**config.mk**
```make
export PLATFORM = asap7
export DESIGN_NAME = vga_pixel_stream_out
export DESIGN_NICKNAME = d
export VERILOG_FILES = /design/src/rtl/vga_pixel_stream_out.sv
export SDC_FILE = /design/constraint.sdc
export NUM_CORES = 1
export LEC_CHECK = 0
export BUFFER_PORTS_ARGS = -buffer_cell BUFx2_ASAP7_75t_R
export CORE_ASPECT_RATIO = 2
export CORE_MARGIN = 1
export CORE_UTILIZATION = 55
export CORNER = WC
export CTS_BUF_LIST = BUFx8_ASAP7_75t_R
export DETAILED_ROUTE_END_ITERATION = 12
export PLACE_DENSITY = 0.84
export REMOVE_ABC_BUFFERS = 1
export SYNTH_ARGS = -nofsm -noshare
export SYNTH_HDL_FRONTEND = slang
export SYNTH_SLANG_ARGS = --single-unit
```
**constraint.sdc**
```tcl
# times in ps, capacitances in fF
create_clock -name clk -period 530 [get_ports clk]
set_input_delay 79.5 -clock clk [delete_from_list [all_inputs] [get_ports clk]]
set_output_delay 79.5 -clock clk [all_outputs]
set_load 2 [all_outputs]
```
**src/rtl/vga_pixel_stream_out.sv**
```systemverilog
// VGA raster generator at the display end of the drawing chain: publishes the pixel
// coordinate, then realigns sync/blank with the returned colour and expands RRRGGGBB to 8/8/8.
module vga_pixel_stream_out #(
  parameter int   H_ACTIVE = 640,
  parameter int   H_FP     = 16,
  parameter int   H_SYNC   = 96,
  parameter int   H_BP     = 48,
  parameter int   V_ACTIVE = 480,
  parameter int   V_FP     = 10,
  parameter int   V_SYNC   = 2,
  parameter int   V_BP     = 33,
  parameter int   PIPE_LAT = 2,
  parameter logic SYNC_ACT = 1'b0
) (
  input  logic        clk,
  input  logic        reset,
  input  logic        pixEn,
  input  logic [7:0]  RGBIn,
  output logic [10:0] pixelX,
  output logic [10:0] pixelY,
  output logic        startOfFrame,
  output logic        hsync,
  output logic        vsync,
  output logic        blankN,
  output logic [7:0]  red,
  output logic [7:0]  green,
  output logic [7:0]  blue
);

  localparam logic [10:0] H_LAST  = 11'(H_ACTIVE + H_FP + H_SYNC + H_BP - 1);
  localparam logic [10:0] V_LAST  = 11'(V_ACTIVE + V_FP + V_SYNC + V_BP - 1);
  localparam logic [10:0] H_ACT   = 11'(H_ACTIVE);
  localparam logic [10:0] V_ACT   = 11'(V_ACTIVE);
  localparam logic [10:0] HS_BEG  = 11'(H_ACTIVE + H_FP);
  localparam logic [10:0] HS_END  = 11'(H_ACTIVE + H_FP + H_SYNC);
  localparam logic [10:0] VS_BEG  = 11'(V_ACTIVE + V_FP);
  localparam logic [10:0] VS_END  = 11'(V_ACTIVE + V_FP + V_SYNC);
  localparam logic [2:0]  IDLE_P  = {1'b0, ~SYNC_ACT, ~SYNC_ACT};

  // 3-bit channels replicate their MSBs to reach full scale (111 -> FF)
  function automatic logic [7:0] expand3(input logic [2:0] c);
    return {c, c, c[2:1]};
  endfunction

  function automatic logic [7:0] expand2(input logic [1:0] c);
    return {c, c, c, c};
  endfunction

  logic [10:0] hCnt;
  logic [10:0] vCnt;
  logic        hWrap;
  logic        vWrap;
  logic [2:0]  raw_p0;   // {active, hsync, vsync} of the coordinate now on pixelX/pixelY
  logic [2:0]  dly;      // same bits for the coordinate whose colour is on RGBIn

  assign hWrap  = (hCnt == H_LAST);
  assign vWrap  = (vCnt == V_LAST);
  assign pixelX = hCnt;
  assign pixelY = vCnt;

  // ---- stage 0: raster counters
  always_ff @(posedge clk or posedge reset) begin
    if (reset) begin
      hCnt         <= '0;
      vCnt         <= '0;
      startOfFrame <= 1'b0;
    end else if (pixEn) begin
      if (hWrap) begin
        hCnt <= '0;
        if (vWrap) vCnt <= '0;
        else       vCnt <= vCnt + 11'd1;
      end else begin
        hCnt <= hCnt + 11'd1;
      end
      startOfFrame <= hWrap && vWrap;
    end
  end

  always_comb begin
    raw_p0    = IDLE_P;
    raw_p0[2] = (hCnt < H_ACT) && (vCnt < V_ACT);
    if ((hCnt >= HS_BEG) && (hCnt < HS_END)) raw_p0[1] = SYNC_ACT;
    if ((vCnt >= VS_BEG) && (vCnt < VS_END)) raw_p0[0] = SYNC_ACT;
  end

  // ---- stages 1..PIPE_LAT-1: timing delay line; the output register is the last stage
  generate
    if (PIPE_LAT <= 1) begin : g_nodelay
      assign dly = raw_p0;
    end else begin : g_delay
      logic [2:0] sr_p1 [PIPE_LAT-1];

      always_ff @(posedge clk or posedge reset) begin
        if (reset) begin
          for (int i = 0; i < PIPE_LAT-1; i++) sr_p1[i] <= IDLE_P;
        end else if (pixEn) begin
          sr_p1[0] <= raw_p0;
          for (int i = 1; i < PIPE_LAT-1; i++) sr_p1[i] <= sr_p1[i-1];
        end
      end

      assign dly = sr_p1[PIPE_LAT-2];
    end
  endgenerate

  // ---- final stage: colour capture aligned with delayed sync/blank
  always_ff @(posedge clk or posedge reset) begin
    if (reset) begin
      hsync  <= ~SYNC_ACT;
      vsync  <= ~SYNC_ACT;
      blankN <= 1'b0;
      red    <= '0;
      green  <= '0;
      blue   <= '0;
    end else if (pixEn) begin
      hsync  <= dly[1];
      vsync  <= dly[0];
      blankN <= dly[2];
      if (dly[2]) begin
        red   <= expand3(RGBIn[7:5]);
        green <= expand3(RGBIn[4:2]);
        blue  <= expand2(RGBIn[1:0]);
      end else begin
        red   <= '0;
        green <= '0;
        blue  <= '0;
      end
    end
  end

endmodule

```
==> out/metrics.csv, run 1 <==
metric,value,unit
clk buf depth,2,
reg2reg path depth,4,
gr ovfl total,0,
top post-synthesis cells by area,"DFFASRHQNx1, XNOR2x2, INVx1",
# rows,37,
port buffer count,60,
Compound-Gate Fraction of Synth Area,11.9,%
combinational family with the most area after synthesis,simple AND/OR/NAND/NOR gates,
Async SR Flop Fraction,100,%
vias in the first global route,1873,
YS warnings,1,
Worst path max stage delay,118,ps
number of buffers and inverters on the critical path,0,
vias per cell,5.80,
CTS clock-pin slew for the worst setup and hold paths,21,ps
io pins,61,
Min-Delay Endpoint,blue[5],
Area growth syn-to-layout,26.1,%
CP startpoint,pixelX[4],
Min Hold Slack,43.8,ps
main flop type after synthesis,DFFASRHQNx1,
Worst Min Path Start,RGBIn[1],
register bit count reported by yosys,37,
DP Cell Count,343,
hold_buf cts,0,
CTS Root Buffer Type,BUFx8,
Post-synth top cells,"DFFASRHQNx1, INVx1, BUFx2, XNOR2x2",
core area,50.2,sq um
Die Area,86.4,sq um
critical register-to-register path startpoint,pixelX[4],
fin crit share,80.4,%
Pre-Repair DR Iteration Count,2,
synth unique cells,30,
worst min path class,input port to register,
RD Place Congestion,0.555,
Layout Cells excl Fill,350,
Hold Path Stages,2,
worst flop-to-flop path endpoint,pixelY[4],
outcome,"finished, final reports clean",
power per cell area,5510,nW/um^2
Leak Pwr,354,nW
actual slew at the worst max-slew pin,250,ps
H-tree depth,2,
Post-Route WL,562,um
Resize count post-CTS,0,
Max Fclk,2350,MHz
XOR/XNOR share of the synthesized area,7.42,%
Post-CTS Setup Inserts,0,
largest net degree at the start of global routing,38,
die height,12.2,um
nature of the critical path endpoint,register,
CTS buffer count,5,
CP top delay family,simple AND/OR/NAND/NOR gates,
synthesized-area fraction occupied by adder cells,0,%
Vias,2029,
CTS tree,done,
Avg WL per Cell,1.61,um
CTS sink cnt,37,
register area share after synthesis,49.2,%
Hold Fails Final Rpt,0,
Final #Nets,287,
HPWL after DPL,439,um
Worst setup SP type,register,
CP Max Fanout,10,
CP cell instances,OR2x2 -> OR5x1 -> OR3x1 -> XNOR2x2,
Worst Path Required,568,ps
Fin Clk Skew,2.82,ps
reg2reg setup slack,104,ps
post-route ant nets,0,
final setup violation count,0,
Syn Std Cell Area,28.5,sq um
"Arr. time, crit path",464,ps
"area leader, netlist",DFFASRHQNx1,
1st-iter DRT viols,63,
worst rel slew slack,21.9,%
gr usage total,8.05,%
WS Path Type,register to register,
Starting Density,56.8,%
share of layout cells above drive strength 1,35.5,%
Chip Width,7.09,um
Synth Instances,196,
worst vdd ir,2.86,mV
Inserted Diodes,0,
fin. max-slew vios,0,
RSZ-0062 raised after global routing,false,
Worst path slowest cell,DFFASRHQNx1,
MaxCap Viol Count,0,
Fin Setup TNS,0,ps
simple-gate share of the synthesized area,18.8,%
Final min period,426,ps
first-pass GRT wire length,889,um
worst skew pair latency,67,ps
Residual DRC,0,
Syn Area/Cell,0.145,sq um
Synth top area share,49.2,%
-- cell usage in the layout, fill, tap and decap left out, types with 5 or more instances in the layout --
cell type,count
BUFx2,61
INVx1,37
DFFASRHQNx1,37
TIEHIx1,37
XNOR2x2,11
NOR2x1,9
AND3x1,9
AO22x1,8
OA21x2,7
AND5x1,6
NAND2x1,6
OR4x1,6
BUFx8,6
AND4x1,5
-- cells by family (layout without fill, tap and decap cells) --
group,count (synthesis),count (layout)
flops,37,37
buf+inv,63,107
simple gates,54,54
xor+xnor,13,13
compound gates,28,28
other cells,1,37
-- flip-flops by register name, summed over array words and instances, names as in the netlist --
| name | count |
|---|---|
| pixelX | 11 |
| vsync | 1 |
| blankN | 1 |
| blue | 2 |
| red | 3 |
| startOfFrame | 1 |
| green | 3 |
| pixelY | 11 |
| dly | 3 |
| hsync | 1 |
-- area by class of cell --
type / count / area (sq um)
repair buffers: 61 / 4.45
clock buffers: 6 / 1.05
tie cells: 37 / 1.62
clock inverters: 1 / 0.0437
well taps: 74 / 2.16
fillers: 264 / 14.2
flip-flops and latches: 37 / 14.0
multi-input cells: 95 / 10.9
inverters: 39 / 1.75
-- through the flow --
| stage | power, mW | instance area, sq um | setup WS, ps | util (%) |
|---|---|---|---|---|
| 2_1_floorplan | 0.127 | 28.2 | 127 | - |
| 3_3_place_gp | 0.147 | 34.9 | 113 | 69.5 |
| 3_5_place_dp | 0.148 | 34.9 | 106 | 69.5 |
| 4_1_cts | 0.198 | 36.0 | 106 | 71.7 |
| 5_1_grt | 0.204 | 36.0 | 97.6 | 71.7 |
| 6_report | 0.198 | 36.0 | 104 | 71.7 |
-- per-layer routing --
metal / routed length, um / track usage [%] / part of all wire (%)
M7: 0 / 0 / 0
M6: 0 / 0 / 0
M3: 309 / 17.4 / 55
M2: 165 / 14.6 / 29
M5: 26 / 3.81 / 4.6
M4: 60 / 3.48 / 11
-- how the worst max path moves through the flow --
stage                      endpoint  cells past startpoint
final                     pixelY[4]                      4
after global routing      pixelY[4]                      4
after CTS                 pixelY[4]                      4
after detailed placement  pixelY[8]                      4
after global placement    pixelY[4]                      4
after floorplan           pixelY[8]                      4
-- power by group --
part	switching, mW	internal [mW]	total, mW
sequential	0.0139	0.0687	0.0827
combinational	0.0330	0.0313	0.0645
clock	0.0204	0.0303	0.0507
Power figures use the tool's default switching activity.
==> run 2: changes to the inputs <==
Clock period 530 ps to 440 ps, I/O delays scaled along.
==> out/metrics.csv, run 2 (same netlist as run 1, synthesis figures left out) <==
metric,value,unit,change
outcome,"finished, final reports clean",,
gr usage total,8.42,%,+0.37 points
worst min path class,input port to register,,
final worst setup slack,26.8,ps,-77.0 ps
1st-iter DRT viols,56,,-11%
critical path depth,4,,unchanged
switch share,33.7,%,-0.33 points
worst skew pair latency,67,ps,about the same
vias per cell,5.76,,-0.67%
actual slew at the worst max-slew pin,188,ps,-62.1 ps
share of layout cells above drive strength 1,37.8,%,+2.3 points
nature of the critical path endpoint,register,,
fin. max-slew vios,0,,unchanged
Worst setup endpoint,pixelY[4],,
die height,12.2,um,unchanged
Hold Fails Final Rpt,0,,unchanged
Worst Path Required,477,ps,-91 ps
Residual DRC,0,,unchanged
critical register-to-register path startpoint,pixelX[3],,
Leak Pwr,372,nW,+5.0%
Max Fclk,2420,MHz,+3.1%
clk buf depth,2,,unchanged
reg2reg setup slack,27,ps,-77 ps
reg2reg path depth,4,,unchanged
Vias,2073,,+2.2%
RD Place Congestion,0.552,,-0.45%
worst vdd ir,4.19,mV,+47%
"Arr. time, crit path",451,ps,-14 ps
Reg area,14.0,sq um,unchanged
Fin Setup TNS,0,ps,unchanged
Starting Density,56.8,%,unchanged
WS Path Type,register to register,,
CTS sink cnt,37,,unchanged
CTS buffer count,5,,unchanged
number of buffers and inverters on the critical path,0,,unchanged
combinational fraction of design power,34.5,%,+1.9 points
CP top delay family,simple AND/OR/NAND/NOR gates,,
Resize count post-CTS,0,,unchanged
worst rel slew slack,41.3,%,+19 points
Fin Clk Skew,2.71,ps,-0.109 ps
CTS clock-pin slew for the worst setup and hold paths,20,ps,about the same
Pre-Repair DR Iteration Count,4,,+2
Multi-input gate area,10.9,sq um,unchanged
WL M2,163,um,-1.2%
FILL cells,247,,-6.4%
final setup violation count,0,,unchanged
Reg power frac,40.2,%,-1.6 points
fin crit share,93.9,%,+14 points
H-tree depth,2,,unchanged
worst flop-to-flop path endpoint,pixelY[4],,
CTS Root Buffer Type,BUFx8,,
Worst setup SP type,register,,
port buffer count,60,,unchanged
Pint,0.159,mW,+22%
Final min period,413,ps,-13.0 ps
"commonest non-fill, non-tap cells in the layout","BUFx2, INVx1, DFFASRHQNx1, TIEHIx1, XNOR2x2",,
"most common cell after layout, fill and taps aside",BUFx2,,
power per cell area,6540,nW/um^2,+19%
Worst path max stage delay,116,ps,about the same
core area,50.2,sq um,unchanged
io pins,61,,unchanged
CP cell instances,OR2x2 -> OR5x1 -> OR3x1 -> XNOR2x2,,
WL M4,66,um,+10%
NetSw,0.0808,mW,+20%
# rows,37,,unchanged
largest net degree at the start of global routing,28,,-26%
Avg WL per Cell,1.58,um,-1.4%
Setup WS pre-CTS,30.9,ps,-75.4 ps
Die Area,86.4,sq um,unchanged
gr ovfl total,0,,unchanged
CP Max Fanout,10,,unchanged
HPWL after DPL,455,um,+3.7%
post-route ant nets,0,,unchanged
Area growth syn-to-layout,28.7,%,
Post-Route WL,570,um,+1.4%
MaxCap Viol Count,0,,unchanged
vias in the first global route,2013,,+7.5%
clock group share of total power,25.3,%,-0.3 points
Final #Nets,297,,+3.5%
Post-CTS Setup Inserts,0,,unchanged
M3 WL,316,um,+2.3%
CTS tree,done,,
first-pass GRT wire length,926,um,+4.2%
Inserted Diodes,0,,unchanged
Worst path slowest cell,OR5x1,,
CP startpoint,pixelX[3],,
RSZ-0062 raised after global routing,false,,
hold_buf cts,0,,unchanged
Chip Width,7.09,um,unchanged
==> run 2: changes by cell type in the layout (fill, tap and decap cells not counted) <==
cell / previous run / this run
BUFx2: 61 / 71
==> run 2: final cells by class <==
type	instances	share of cell area, %
Inverter	39	4.77
Clock buffer	6	2.86
Tap cell	74	5.88
Timing Repair Buffer	71	14.1
Sequential cell	37	38.2
Multi-Input combinational cell	95	29.6
Clock inverter	1	0.119
Tie cell	37	4.41
==> run 2: worst min path at each step <==
stage          startpoint        to  slack, ps  depth (start not counted)
5_1_grt          RGBIn[3]  green[6]         27                          2
2_1_floorplan    RGBIn[1]   blue[5]         76                          1
6_report         RGBIn[7]    red[4]         30                          2
3_3_place_gp       dly[0]    dly[0]         84                          1
4_1_cts          RGBIn[7]    red[4]         29                          2
3_5_place_dp       dly[0]    dly[0]         87                          1
==> run 2: through the flow <==
stage / area, sq um / instances / power (mW) / util (%) / hold WS, ps
floorplan: 28.2 / 208 / 0.152 / - / 76.0
global placement: 35.6 / 353 / 0.179 / 70.9 / 84.0
detailed placement: 35.6 / 353 / 0.181 / 70.9 / 86.5
CTS: 36.7 / 360 / 0.241 / 73.1 / 29.0
global route: 36.7 / 360 / 0.249 / 73.1 / 27.4
finish: 36.7 / 360 / 0.240 / 73.1 / 30.0
==> run 2: metal layers <==
layer  part of all wire [%]  GRT usage (%)  vias up
M1                        -              -      770
M2                       29           14.5     1111
M3                       55           19.2      162
M4                       12           3.63       30
M5                      4.0           3.39        0
M6                        0              0        0
M7                        0              0        -
==> run 2: power by group through the flow <==
stage / Sequential (mW) / Combinational, mW / Clock, mW
after CTS: 0.0965 / 0.0831 / 0.0615
after floorplan: 0.0979 / 0.0544 / 0
after global routing: 0.0977 / 0.0869 / 0.0639
after detailed placement: 0.0980 / 0.0827 / 0
after global placement: 0.0974 / 0.0819 / 0
final: 0.0965 / 0.0827 / 0.0607
==> run 3: changes to the inputs <==
Settings changed: PLACE_DENSITY 0.84 to default, PLACE_DENSITY_LB_ADDON from default to 0.1, SKIP_CTS_REPAIR_TIMING from default to 1.
==> out/metrics.csv, run 3 (same netlist as run 1, synthesis figures left out) <==
metric,value,unit,change
Area growth syn-to-layout,29.0,%,
Pre-Repair DR Iteration Count,2,,-2
WL M2,170,um,+4.3%
HPWL after DPL,475,um,+4.4%
Finished Cell Area,36.8,sq um,+0.20%
Final #Nets,298,,+0.34%
die height,12.2,um,unchanged
CP Max Fanout,11,,+1
Post-Route WL,578,um,+1.4%
CTS sink cnt,37,,unchanged
Leak Pwr,372,nW,about the same
actual slew at the worst max-slew pin,202,ps,+14.1 ps
"commonest non-fill, non-tap cells in the layout","BUFx2, INVx1, DFFASRHQNx1, TIEHIx1, XNOR2x2",,
worst rel slew slack,36.9,%,-4.4 points
switch share,33.8,%,+0.15 points
Fin Setup TNS,0,ps,unchanged
Hold Fails Final Rpt,0,,unchanged
RD Place Congestion,0.545,,-1.4%
Starting Density,56.8,%,unchanged
Chip Width,7.09,um,unchanged
Inserted Diodes,0,,unchanged
gr usage total,8.63,%,+0.21 points
1st-iter DRT viols,44,,-21%
CTS clock-pin slew for the worst setup and hold paths,21,ps,about the same
gr ovfl total,0,,unchanged
H-tree depth,2,,unchanged
placed inst area,35.7,sq um,+0.20%
fin. max-slew vios,0,,unchanged
combinational fraction of design power,35.2,%,+0.7 points
Avg WL per Cell,1.60,um,+1.1%
io pins,61,,unchanged
reg2reg path depth,4,,unchanged
CTS buffer count,5,,unchanged
fin crit share,92.2,%,-1.7 points
NetSw,0.0818,mW,+1.2%
RSZ-0062 raised after global routing,false,,
power per cell area,6580,nW/um^2,+0.61%
Hold Path Stages,2,,unchanged
"most common cell after layout, fill and taps aside",BUFx2,,
# rows,37,,unchanged
CTS tree,done,,
Vias,1999,,-3.6%
Final min period,406,ps,-7.46 ps
MaxCap Viol Count,0,,unchanged
Worst setup SP type,register,,
WL M4,46,um,-30%
CTS Root Buffer Type,BUFx8,,
worst skew pair latency,67,ps,about the same
worst min path class,input port to register,,
Worst Path Required,479,ps,+2 ps
vias per cell,5.54,,-3.8%
first-pass GRT wire length,938,um,+1.3%
Reg power frac,39.7,%,-0.5 points
vias in the first global route,1972,,-2.0%
port buffer count,60,,unchanged
final setup violation count,0,,unchanged
Max Fclk,2460,MHz,+1.8%
Residual DRC,0,,unchanged
fin util,73.3,%,+0.15 points
clock group share of total power,25.2,%,about the same
nature of the critical path endpoint,register,,
share of layout cells above drive strength 1,38.0,%,+0.22 points
post-route ant nets,0,,unchanged
"Arr. time, crit path",445,ps,-6 ps
M3 WL,327,um,+3.5%
clk buf depth,2,,unchanged
Pint,0.160,mW,+0.59%
WS Path Type,register to register,,
core area,50.2,sq um,unchanged
largest net degree at the start of global routing,29,,+3.6%
Fin Clk Skew,3.46,ps,+0.747 ps
worst vdd ir,3.22,mV,-23%
outcome,"finished, final reports clean",,
Die Area,86.4,sq um,unchanged
## run 3: changes by cell type in the layout (fill, tap and decap cells not counted), sizes merged
cell	change
BUF	+1
## run 3: worst max-delay path, stage by stage, from the launching register on
cell and delay, ps:
DFFASRHQNx1 111, NOR2x1 34, AND5x1 115, AND5x1 81, XNOR2x2 37
## run 3: path summary, 6_finish.rpt
check                               start  slack [ps]         to
worst max-delay path            pixelX[2]          34  pixelY[7]
worst min-delay path             RGBIn[4]          28   green[4]
worst max register to register  pixelX[2]          34  pixelY[7]
worst min register to register     dly[0]          85     dly[0]
max in group asynchronous           reset         267  pixelY[8]
min in group asynchronous           reset          50     red[6]
## run 3: power by group through the flow
stage,Combinational (mW),Clock [mW],Sequential (mW)
3_5_place_dp,0.0850,0,0.0973
5_1_grt,0.0890,0.0644,0.0970
2_1_floorplan,0.0544,0,0.0979
6_report,0.0850,0.0609,0.0959
4_1_cts,0.0855,0.0618,0.0959
3_3_place_gp,0.0848,0,0.0970
## run 3: stage by stage
step / cells / total power, mW / hold slack, ps / setup WS (ps)
3_5_place_dp: 354 / 0.182 / 85.0 / 36.4
2_1_floorplan: 208 / 0.152 / 76.0 / 37.2
5_1_grt: 361 / 0.250 / 26.8 / 25.9
6_report: 361 / 0.242 / 28.5 / 34.3
4_1_cts: 361 / 0.243 / 27.6 / 36.7
3_3_place_gp: 354 / 0.182 / 84.0 / 39.3
## run 3: area by class of cell
| type | instances | area, sq um |
|---|---|---|
| Sequential cell | 37 | 14.0 |
| Fill cell | 267 | 13.4 |
| Multi-Input combinational cell | 95 | 10.9 |
| Timing Repair Buffer | 72 | 5.25 |
| Tap cell | 74 | 2.16 |
| Inverter | 39 | 1.75 |
| Tie cell | 37 | 1.62 |
| Clock buffer | 6 | 1.05 |
| Clock inverter | 1 | 0.0437 |
## run 3: routing by layer
metal	part of all wire, %	GRT usage, %
M7	0	0
M6	0	0
M5	5.9	3.95
M4	8.0	3.05
M3	57	19.9
M2	29	14.8
